### src/rtl/fifo_wr_arbiter_pkg.sv
// Shared types, default sizing and round-robin pointer arithmetic for the FIFO write arbiter.
package fifo_arb_pkg;

  typedef enum logic {
    IDLE  = 1'b0,
    GRANT = 1'b1
  } arb_state_t;

  localparam int DEF_N_REQ     = 4;
  localparam int DEF_DW        = 8;
  localparam int DEF_MAX_BURST = 4;

  // Explicit wrap so non-power-of-two requester counts rotate correctly.
  function automatic int rr_next(input int ptr, input int n);
    return (ptr == n - 1) ? 0 : ptr + 1;
  endfunction

endpackage

### src/rtl/fifo_wr_arbiter_rr_pick.sv
// Round-robin picker: first set request at or above rr_ptr, with wrap. Purely combinational.
module rr_pick #(
  parameter  int N_REQ = 4,
  localparam int IW    = $clog2(N_REQ)
) (
  input  logic [N_REQ-1:0] req,
  input  logic [IW-1:0]    rr_ptr,
  output logic             found,
  output logic [IW-1:0]    idx
);

  logic [2*N_REQ-1:0] dbl;
  logic [N_REQ-1:0]   rot;
  logic [IW:0]        sum;

  assign dbl = {req, req} >> rr_ptr;
  assign rot = dbl[N_REQ-1:0];

  // Walk downward so the lowest rotated position wins; un-rotate by adding rr_ptr back.
  always_comb begin
    found = 1'b0;
    sum   = '0;
    for (int k = N_REQ - 1; k >= 0; k--) begin
      if (rot[k]) begin
        found = 1'b1;
        sum   = {1'b0, rr_ptr} + (IW+1)'(k);
      end
    end
    idx = (sum >= (IW+1)'(N_REQ)) ? IW'(sum - (IW+1)'(N_REQ)) : sum[IW-1:0];
  end

endmodule

### src/rtl/fifo_wr_arbiter.sv
// Round-robin arbiter for the FIFO write port: one grant per burst of up to MAX_BURST beats,
// first beat one cycle after arbitration, stalls on fifo_full without losing the grant.
module fifo_wr_arbiter
  import fifo_arb_pkg::*;
#(
  parameter  int N_REQ     = DEF_N_REQ,
  parameter  int DW        = DEF_DW,
  parameter  int MAX_BURST = DEF_MAX_BURST,
  localparam int IW        = $clog2(N_REQ),
  localparam int CW        = $clog2(MAX_BURST + 1)
) (
  input  logic                clk,
  input  logic                rst,
  input  logic [N_REQ-1:0]    req_valid,
  input  logic [N_REQ*DW-1:0] req_data,
  output logic [N_REQ-1:0]    req_ready,
  input  logic                fifo_full,
  output logic                fifo_wr,
  output logic [DW-1:0]       fifo_din,
  output logic [IW-1:0]       grant_id,
  output logic                busy
);

  arb_state_t    state;
  logic [IW-1:0] rr_ptr;
  logic [CW-1:0] beat_cnt;
  logic [DW-1:0] data_arr [N_REQ];
  logic          pick_found;
  logic [IW-1:0] pick_idx;
  logic          cur_valid;
  logic          beat;
  logic          last_beat;
  logic          rel;

  for (genvar i = 0; i < N_REQ; i++) begin : g_unpack
    assign data_arr[i] = req_data[i*DW +: DW];
  end

  rr_pick #(
    .N_REQ (N_REQ)
  ) u_pick (
    .req    (req_valid),
    .rr_ptr (rr_ptr),
    .found  (pick_found),
    .idx    (pick_idx)
  );

  always_comb begin
    cur_valid = req_valid[grant_id];
    beat      = busy && cur_valid && !fifo_full;
    last_beat = beat && (beat_cnt == CW'(MAX_BURST - 1));
    rel       = busy && (!cur_valid || last_beat);
    fifo_wr   = beat;
    fifo_din  = busy ? data_arr[grant_id] : '0;
    req_ready = '0;
    if (beat) req_ready[grant_id] = 1'b1;
  end

  always_ff @(posedge clk or posedge rst) begin
    if (rst) begin
      state    <= IDLE;
      rr_ptr   <= '0;
      grant_id <= '0;
      beat_cnt <= '0;
      busy     <= 1'b0;
    end else begin
      case (state)
        IDLE: begin
          if (pick_found) begin
            grant_id <= pick_idx;
            beat_cnt <= '0;
            busy     <= 1'b1;
            state    <= GRANT;
          end
        end
        GRANT: begin
          if (beat) beat_cnt <= beat_cnt + CW'(1);
          // A full-stall is neither a beat nor a release, so the grant simply holds.
          if (rel) begin
            rr_ptr <= IW'(rr_next(int'(grant_id), N_REQ));
            busy   <= 1'b0;
            state  <= IDLE;
          end
        end
        default: state <= IDLE;
      endcase
    end
  end

endmodule

### config.mk
export PLATFORM = ihp-sg13g2
export DESIGN_NAME = fifo_wr_arbiter
export DESIGN_NICKNAME = d
export VERILOG_FILES = /design/src/rtl/fifo_wr_arbiter_pkg.sv /design/src/rtl/fifo_wr_arbiter_rr_pick.sv /design/src/rtl/fifo_wr_arbiter.sv
export SDC_FILE = /design/constraint.sdc
export NUM_CORES = 1
export LEC_CHECK = 0
export ABC_AREA = 1
export BUFFER_PORTS_ARGS = -buffer_cell sg13g2_buf_2
export CORE_MARGIN = 24
export CORE_UTILIZATION = 36
export DETAILED_ROUTE_END_ITERATION = 8
export PLACE_DENSITY = 0.63
export SLEW_MARGIN = 5
export SYNTH_ARGS = -nofsm -noshare
export SYNTH_HDL_FRONTEND = slang
export SYNTH_HIERARCHICAL = 1
export SYNTH_SLANG_ARGS = --single-unit
### constraint.sdc
create_clock -name clk -period 1.6 [get_ports clk]
set_input_delay 0.16 -clock clk [delete_from_list [all_inputs] [get_ports clk]]
set_output_delay 0.16 -clock clk [all_outputs]
set_load 0.02 [all_outputs]
==> impl_metrics.tcl, run 1 <==
set metrics [dict create \
    vias_per_cell 5.36 \
    worst_ir_drop_vdd_uv 3410 \
    synth_top_area_share 0.259 \
    static-leakage-power_uw 0.142 \
    worst_r2r_startpoint "rr_ptr[0]" \
    synth_area_per_cell_um2 10.9 \
    drtAntennaViolNets 0 \
    fp.coreArea_mm2 0.00441 \
    critical-path-top-delay-family "simple AND/OR/NAND/NOR gates" \
    cts_buffer_depth 2 \
    critical_path.max_fanout 8 \
    clk-insertion-delay-late_ns 0.15 \
    max_freq_mhz 758 \
    setup_buffers_after_cts 0 \
    grt_pass1_wl_um 7600 \
    rrSetupSlack_ns 0.28 \
    place_hpwl_um 4400 \
    placement.setup.worst_slack_ns 0.306 \
    synth_warnings 4 \
    element_type_at_the_critical_path_start "flop" \
    cell_breakdown_of_the_critical_path "buf_1, inv_4, nand2_2, nand2_1, nor2_1, nand3_1, nand2_1, buf_1, nand3_1, nand2b_1" \
    htree_num_levels 1 \
    timing.final.crit_share 0.825 \
    fill_count 295 \
    critical-path-slowest-cell "sg13g2_dfrbpq_1" \
    dominantRegCellSynth "sg13g2_dfrbpq_1" \
    drt_first_iter_violations 79 \
    timing.max_cap.violations 0 \
    wl_metal4_um 78 \
    design.die.area_mm2 0.0136 \
    cts_hold_buf 0 \
    syn_to_final_growth_pct 32.8 \
    synthesis.area_mm2 0.00171 \
    layout.cells.most_common_list "sg13g2_buf_2, sg13g2_nand2_1, sg13g2_nor2_1, sg13g2_inv_1, sg13g2_nand2_2" \
    critical_path_data_required_time_ns 1.64 \
    min-delay-path-class "input port to asynchronous set/reset pin" \
    pwr-share-comb 0.149 \
    seq_power_share 0.652 \
    final_layout_size_suffix_gt1_frac 0.388 \
    timing.final.setup_violations 0 \
    cts_resized 0 \
    port_buffers 54 \
    number_of_placement_rows 17 \
    synth-seq-area-share 0.259 \
    power_switching_share 0.176 \
    p_int_uw 368 \
    finalWorstSetupSlack_ns 0.280 \
    final_hold_viol_count 0 \
    timing.rr.end "beat_cnt[0]" \
    net_count_of_the_mapped_netlist 195 \
    antenna_violations_before_repair 0 \
    timing.final.crit_period_ns 1.32 \
    synth.distinct_cells 21 \
    clk_pin_slew_worst_paths_ns 0.06 \
    critPathBufInv 3 \
    powerDensity_mw_per_mm2 197 \
    maximum_number_of_pins_on_one_net_before_global_route_repair 9 \
    start_util 0.387 \
    tritoncts "done" \
    globalplace.congestion 0.601 \
    vias 1174 \
    layout.cells.most_common "sg13g2_buf_2" \
    routed_wirelength_um 4930 \
    report.final.slew_viol_count 0 \
    timing.critical_path.arrival_ns 1.36 \
    floorplan.io_pins 55 \
    timing_worst_slew_pin_value_ns 0.232 \
    slew_headroom 0.907 \
    timing.setup.critical_path_class "flop to flop" \
    post_synthesis_cell_type_with_the_largest_combined_area "sg13g2_dfrbpq_1" \
    worst_clock_skew_ns 0.000260 \
    share_clk_of_total_power 0.200 \
    timing.setup.tns_ns 0 \
    detail_route.drc_violations 0 \
    synth_seq_cells 9 \
    fp.dieH_um 117 \
    holdWs_ns 0.257 \
    tap-cell-count 0 \
    first_global_vias 1204 \
    antenna_cells 0 \
    clock-root-buffer "sg13g2_buf_2" \
    worst_path_largest_cell_delay_ns 0.25 \
    outcome "completed" \
    rsz0062_at_grt "no" \
    number_of_max_fanout_violations_in_the_final_report 0 \
    p_sw_uw 78.8 \
    syn_inst 156 \
    drt-metal2-wl_um 2460 \
    critical_path.endpoint_type "flop" \
    global_route.overflow_total 0 \
    route.metal3.wl_um 2390 \
    cts_sinks 9 \
    dieWidth_um 117 \
    wl_per_cell_um 22.5 \
    synth_area_leaders "sg13g2_dfrbpq_1, sg13g2_nand2_1, sg13g2_nand2_2" \
    nets 259 \
    cts_bufs_inserted 3 \
    gr-usage-all-layers 0.0483 \
    reg2reg_depth 10 \
    detailedRoute.firstPassIterationCount 4 \
]
[metal layers]
layer   track usage  vias to the layer above  share of wire
Metal5            0                        -              0
Metal4            0                        0          0.016
Metal3       0.0824                       22           0.48
Metal2        0.114                      523           0.50
Metal1            -                      629              -
[sequential cells by signal, summed over array words and instances (netlist names)]
name,count
beat_cnt,3
busy,1
rr_ptr,2
state,1
grant_id,2
[power by group through the flow]
stage          Clock, uW  Sequential (uW)  Combinational [uW]
2_1_floorplan          0              296                28.3
3_3_place_gp           0              296                64.0
3_5_place_dp           0              296                66.0
4_1_cts             89.4              291                66.2
5_1_grt              100              290                73.3
6_report            89.1              291                66.4
[stage by stage]
stage / cells / power [uW] / util / instance area, um^2
CTS: 219 / 447 / 0.513 / 2260
detailed placement: 215 / 362 / 0.506 / 2230
finish: 219 / 447 / 0.513 / 2260
global placement: 215 / 360 / 0.506 / 2230
global route: 219 / 464 / 0.513 / 2260
floorplan: 156 / 324 / - / 1710
[worst register-to-register path: cells and delay by family (launching register included)]
| kind | cells | stage delay, ns |
|---|---|---|
| AND/OR/NAND/NOR | 7 | 0.57 |
| buffers and inverters | 3 | 0.38 |
| flip-flops | 1 | 0.25 |
[synth_stat cells, drive strengths merged, types with 2 or more instances]
| master | number |
|---|---|
| dfrbpq | 9 |
| inv | 24 |
| nand2b | 4 |
| a21oi | 2 |
| a221oi | 8 |
| xnor2 | 2 |
| nor2b | 5 |
| o21ai | 9 |
| nor2 | 27 |
| nand2 | 50 |
| nand3 | 11 |
| nor3 | 2 |
[cell type report]
cell class,instances,area (um^2),area share
sequential,9,441,0.195
timing repair buffer,60,533,0.236
clock inverter,1,5.44,0.00240
clock buffer,3,27.2,0.0120
multi-input combinational,122,1100,0.488
inverter,24,152,0.0673
[kinds of logic after synthesis]
group,after synthesis,synth area share
AO/OA/AOI/OAI,20,0.133
XOR/XNOR,2,0.0170
buffers and inverters,25,0.0936
AND/OR/NAND/NOR,100,0.498
flip-flops,9,0.259
[worst max-delay path by stage]
| stage | endpoint | cells after the start | from | slack [ns] |
|---|---|---|---|---|
| after floorplan | req_ready[0] | 7 | grant_id[0] | 0.50 |
| after global placement | beat_cnt[1] | 11 | rr_ptr[0] | 0.42 |
| after detailed placement | beat_cnt[0] | 10 | rr_ptr[0] | 0.31 |
| after CTS | req_ready[2] | 8 | grant_id[1] | 0.27 |
| after global routing | beat_cnt[1] | 11 | rr_ptr[0] | 0.15 |
| final | beat_cnt[0] | 10 | rr_ptr[0] | 0.28 |
Note: power is estimated with default switching activity, not from simulation.
==> inputs of run 2 (changes only) <==
==> constraint.sdc (replaced) <==
create_clock -name clk -period 1.3 [get_ports clk]
set_input_delay 0.13 -clock clk [delete_from_list [all_inputs] [get_ports clk]]
set_output_delay 0.13 -clock clk [all_outputs]
set_load 0.02 [all_outputs]
==> impl_metrics.tcl, run 2 (synthesis results as in run 1) <==
set metrics [dict create \
    rsz0062_at_grt "no" \
    cts_sinks 9 \
    nets 261 \
    layout.cells.most_common "sg13g2_buf_2" \
    report.final.slew_viol_count 0 \
    global_route_metal4_usage 0 \
    routed_wirelength_um 4720 \
    cell_breakdown_of_the_critical_path "inv_4, nand2_2, nor2b_1, nor2_1, nand2_2, and2_1, inv_1, nor2_1, buf_2" \
    final_hold_viol_count 0 \
    syn_to_final_growth_pct 33.9 \
    critPathBufInv 3 \
    wl_metal4_um 49 \
    worst_ir_drop_vdd_uv 3050 \
    most_flops_register "beat_cnt" \
    route.metal3.wl_um 2370 \
    antenna_violations_before_repair 0 \
    critical-path-top-delay-family "simple AND/OR/NAND/NOR gates" \
    slew_headroom 0.904 \
    critical_path.endpoint_type "output port" \
    powerDensity_mw_per_mm2 239 \
    cts_buffer_depth 2 \
    largest_register_ff_count 3 \
    final-instance-count-excl-fill 221 \
    globalplace.congestion 0.608 \
    fp.dieH_um 117 \
    critical-path-slowest-cell "sg13g2_dfrbpq_2" \
    critical_path_data_required_time_ns 1.17 \
    timing.final.crit_period_ns 1.17 \
    timing.setup.tns_ns 0 \
    worst_clock_skew_ns 0.000405 \
    dieWidth_um 117 \
    place_hpwl_um 4230 \
    first_global_vias 1196 \
    number_of_max_fanout_violations_in_the_final_report 0 \
    place_inst 215 \
    outcome "completed" \
    biggestRegsByFlops "beat_cnt (3), grant_id (2), rr_ptr (2)" \
    maximum_number_of_pins_on_one_net_before_global_route_repair 9 \
    cp_num_cells 9 \
    timing.max_cap.violations 0 \
    cts_bufs_inserted 3 \
    global_route.overflow_total 0 \
    clk-insertion-delay-late_ns 0.15 \
    htree_num_levels 1 \
    gr-usage-all-layers 0.0460 \
    drt_first_iter_violations 60 \
    grt_pass1_wl_um 7210 \
    floorplan.io_pins 55 \
    fp.coreArea_mm2 0.00441 \
    vias 1176 \
    number_of_placement_rows 17 \
    timing.final.crit_share 0.903 \
    clk_pin_slew_worst_paths_ns 0.05 \
    critical_path.max_fanout 6 \
    holdWs_ns 0.237 \
    static-leakage-power_uw 0.143 \
    drtAntennaViolNets 0 \
    timing.setup.critical_path_class "flop to output port" \
    tritoncts "done" \
    clock-root-buffer "sg13g2_buf_2" \
    timing_worst_slew_pin_value_ns 0.240 \
    worst_path_largest_cell_delay_ns 0.23 \
    wl_per_cell_um 21.4 \
    timing.critical_path.arrival_ns 1.04 \
    detailedRoute.firstPassIterationCount 4 \
    final_layout_size_suffix_gt1_frac 0.398 \
    reg2reg_depth 9 \
    start_util 0.387 \
    detail_route.drc_violations 0 \
    max_freq_mhz 852 \
    metal2_usage 0.106 \
    vias_per_cell 5.32 \
    antenna_cells 0 \
    min-delay-path-class "input port to asynchronous set/reset pin" \
    port_buffers 54 \
    drt-metal2-wl_um 2300 \
    design.die.area_mm2 0.0136 \
    grt_most_used_layer "Metal2" \
    layout.cells.most_common_list "sg13g2_buf_2, sg13g2_nand2_1, sg13g2_nor2_1, sg13g2_inv_1, sg13g2_nand2_2" \
    element_type_at_the_critical_path_start "flop" \
    timing.final.setup_violations 0 \
    tap-cell-count 0 \
    global_route.usage.metal3 0.0811 \
]
run 2: repair_timing:
item	4_1_cts	5_1_grt
resized for setup	0	3
setup buffers	0	2
hold buffers	0	0
setup endpoints to repair	0	10
run 2: report_power, final:
group,switching [uW],internal (uW),total (uW)
clock network,58.0,48.1,106
logic,35.4,46.0,81.4
registers,0,359,359
total,93.4,453,547
run 2: area by class of cell:
class	count	area [um^2]
Sequential cell	9	445
Clock buffer	3	27.2
Clock inverter	1	5.44
Fill cell	284	2130
Timing Repair Buffer	62	550
Multi-Input combinational cell	122	1100
Inverter	24	152
run 2: path summary, 6_finish.rpt:
kind	start	to	slack, ns
hold reg to reg	busy	busy	0.33
min in group clk	fifo_full	beat_cnt[2]	0.29
hold / removal	rst	rr_ptr[1]	0.24
setup / recovery	grant_id[0]	req_ready[1]	0.13
setup reg to reg	rr_ptr[0]	grant_id[0]	0.19
max in group asynchronous	rst	grant_id[1]	0.81
run 2: worst reg2reg max path: stages (launching register included):
cell,delay (ns)
sg13g2_dfrbpq_1,0.26
sg13g2_inv_4,0.06
sg13g2_nand2_1,0.05
sg13g2_nand2_1,0.05
sg13g2_nor2_1,0.09
sg13g2_nand3_1,0.11
sg13g2_nand2_1,0.12
sg13g2_buf_1,0.14
sg13g2_nor2_1,0.05
sg13g2_a21oi_1,0.06
run 2: layer usage:
layer   part of all wire  up-vias
Metal5                 0        -
Metal1                 -      633
Metal2              0.49      532
Metal4             0.010        0
Metal3              0.50       11
run 2: metrics by stage:
| step | setup WS, ns | instance area (um^2) | util | power, uW |
|---|---|---|---|---|
| after floorplan | 0.231 | 1710 | - | 399 |
| after global placement | 0.215 | 2230 | 0.506 | 443 |
| after detailed placement | 0.200 | 2230 | 0.506 | 445 |
| final | 0.127 | 2280 | 0.518 | 547 |
| after CTS | 0.0280 | 2260 | 0.513 | 549 |
| after global routing | 0.00557 | 2280 | 0.518 | 568 |
==> inputs of run 3 (changes only) <==
==> constraint.sdc (replaced) <==
create_clock -name clk -period 1.5 [get_ports clk]
set_input_delay 0.15 -clock clk [delete_from_list [all_inputs] [get_ports clk]]
set_output_delay 0.15 -clock clk [all_outputs]
set_load 0.02 [all_outputs]
==> impl_metrics.tcl, run 3 (synthesis results as in run 1) <==
set metrics [dict create \
    critical_path_data_required_time_ns 1.35 \
    powerDensity_mw_per_mm2 212 \
    setup_buffers_after_cts 0 \
    outcome "completed" \
    number_of_max_fanout_violations_in_the_final_report 0 \
    drt_first_iter_violations 58 \
    worst_ir_drop_vdd_uv 2070 \
    antenna_violations_before_repair 0 \
    port_buffers 54 \
    timing.setup.critical_path_class "flop to output port" \
    vias_per_cell 5.43 \
    cts_sinks 9 \
    finalWorstSetupSlack_ns 0.207 \
    routed_wirelength_um 4820 \
    cts_bufs_inserted 3 \
    htree_num_levels 1 \
    tap-cell-count 0 \
    place_hpwl_um 4330 \
    fp.coreArea_mm2 0.00441 \
    nets 259 \
    timing.critical_path.arrival_ns 1.14 \
    detail_route.drc_violations 0 \
    place_inst 215 \
    design.die.area_mm2 0.0136 \
    cts_buffer_depth 2 \
    maximum_number_of_pins_on_one_net_before_global_route_repair 9 \
    static-leakage-power_uw 0.144 \
    final_hold_viol_count 0 \
    timing.setup.tns_ns 0 \
    global_route.usage.metal3 0.0803 \
    metal2_usage 0.120 \
    gr-usage-all-layers 0.0489 \
    most_flops_register "beat_cnt" \
    max_freq_mhz 773 \
    number_of_placement_rows 17 \
    floorplan.io_pins 55 \
    drtAntennaViolNets 0 \
    layout.cells.most_common "sg13g2_buf_2" \
    element_type_at_the_critical_path_start "flop" \
    timing.final.setup_violations 0 \
    detailedRoute.firstPassIterationCount 4 \
    dieWidth_um 117 \
    fp.dieH_um 117 \
    first_global_vias 1215 \
    report.final.slew_viol_count 0 \
    grt_most_used_layer "Metal2" \
    min-delay-path-class "input port to asynchronous set/reset pin" \
    final-instance-count-excl-fill 219 \
    antenna_cells 0 \
    clk-insertion-delay-late_ns 0.16 \
    vias 1190 \
    placement.setup.worst_slack_ns 0.363 \
    clk_pin_slew_worst_paths_ns 0.06 \
    rsz0062_at_grt "no" \
    critical_path.endpoint_type "output port" \
    timing.max_cap.violations 0 \
    global_route_metal4_usage 0 \
    layout.cells.most_common_list "sg13g2_buf_2, sg13g2_nand2_1, sg13g2_nor2_1, sg13g2_inv_1, sg13g2_nand2_2" \
    clock-root-buffer "sg13g2_buf_2" \
    final_layout_size_suffix_gt1_frac 0.388 \
    worst_clock_skew_ns 0.00319 \
    grt_pass1_wl_um 7570 \
    globalplace.congestion 0.603 \
    timing.final.crit_period_ns 1.29 \
    cts_hold_buf 0 \
    biggestRegsByFlops "beat_cnt (3), grant_id (2), rr_ptr (2)" \
    timing.final.crit_share 0.862 \
    global_route.overflow_total 0 \
    cts_resized 0 \
    largest_register_ff_count 3 \
    timing_worst_slew_pin_value_ns 0.224 \
    critical_path.max_fanout 6 \
    slew_headroom 0.911 \
    wl_per_cell_um 22.0 \
    syn_to_final_growth_pct 32.8 \
    start_util 0.387 \
    tritoncts "done" \
]
## run 3: cell count changes in the layout (fill, tap and decap cells not counted)
cell	delta
sg13g2_buf_2	-1
sg13g2_buf_1	-1
sg13g2_dfrbpq_1	+2
sg13g2_dfrbpq_2	-2
## run 3: final timing paths
| check | from | end | slack, ns | cells after the start |
|---|---|---|---|---|
| worst max-delay path | grant_id[1] | req_ready[0] | 0.21 | 8 |
| worst min-delay path | rst | busy | 0.25 | 2 |
| worst max register to register | rr_ptr[0] | beat_cnt[0] | 0.33 | 9 |
| worst min register to register | beat_cnt[2] | beat_cnt[2] | 0.32 | 2 |
| max in group asynchronous | rst | beat_cnt[2] | 1.01 | 3 |
| min in group clk | fifo_full | beat_cnt[2] | 0.30 | 5 |
## run 3: layout make-up
type / instances / area (um^2)
clock buffer: 3 / 27.2
clock inverter: 1 / 5.44
fill: 285 / 2150
inverter: 24 / 152
multi-input combinational: 122 / 1100
sequential: 9 / 441
timing repair buffer: 60 / 533
## run 3: routing by layer
layer,up-vias,wire [um]
Metal3,18,2420
Metal5,-,0
Metal4,0,58
Metal1,633,-
Metal2,539,2340
## run 3: worst max-delay path, stage by stage (launching register included)
cell and delay (ns):
sg13g2_dfrbpq_1 0.29, sg13g2_nand2_2 0.14, sg13g2_nor2b_1 0.08, sg13g2_nor2_1 0.05, sg13g2_nand2_2 0.05, sg13g2_and2_1 0.11
sg13g2_inv_1 0.07, sg13g2_nor2b_1 0.07, sg13g2_buf_2 0.11
## run 3: per-stage QoR
step | hold WS [ns] | total power [uW] | util | area [um^2]
2_1_floorplan | 0.289 | 346 | - | 1710
3_3_place_gp | 0.308 | 384 | 0.506 | 2230
3_5_place_dp | 0.310 | 387 | 0.506 | 2230
4_1_cts | 0.245 | 483 | 0.513 | 2260
5_1_grt | 0.242 | 499 | 0.513 | 2260
6_report | 0.249 | 480 | 0.513 | 2260
## run 3: power by group
part	total, uW	internal (uW)	switching (uW)
Clock	97.6	41.8	55.7
Combinational	71.9	39.9	32.0
Sequential	311	311	0
Total	480	392	87.6
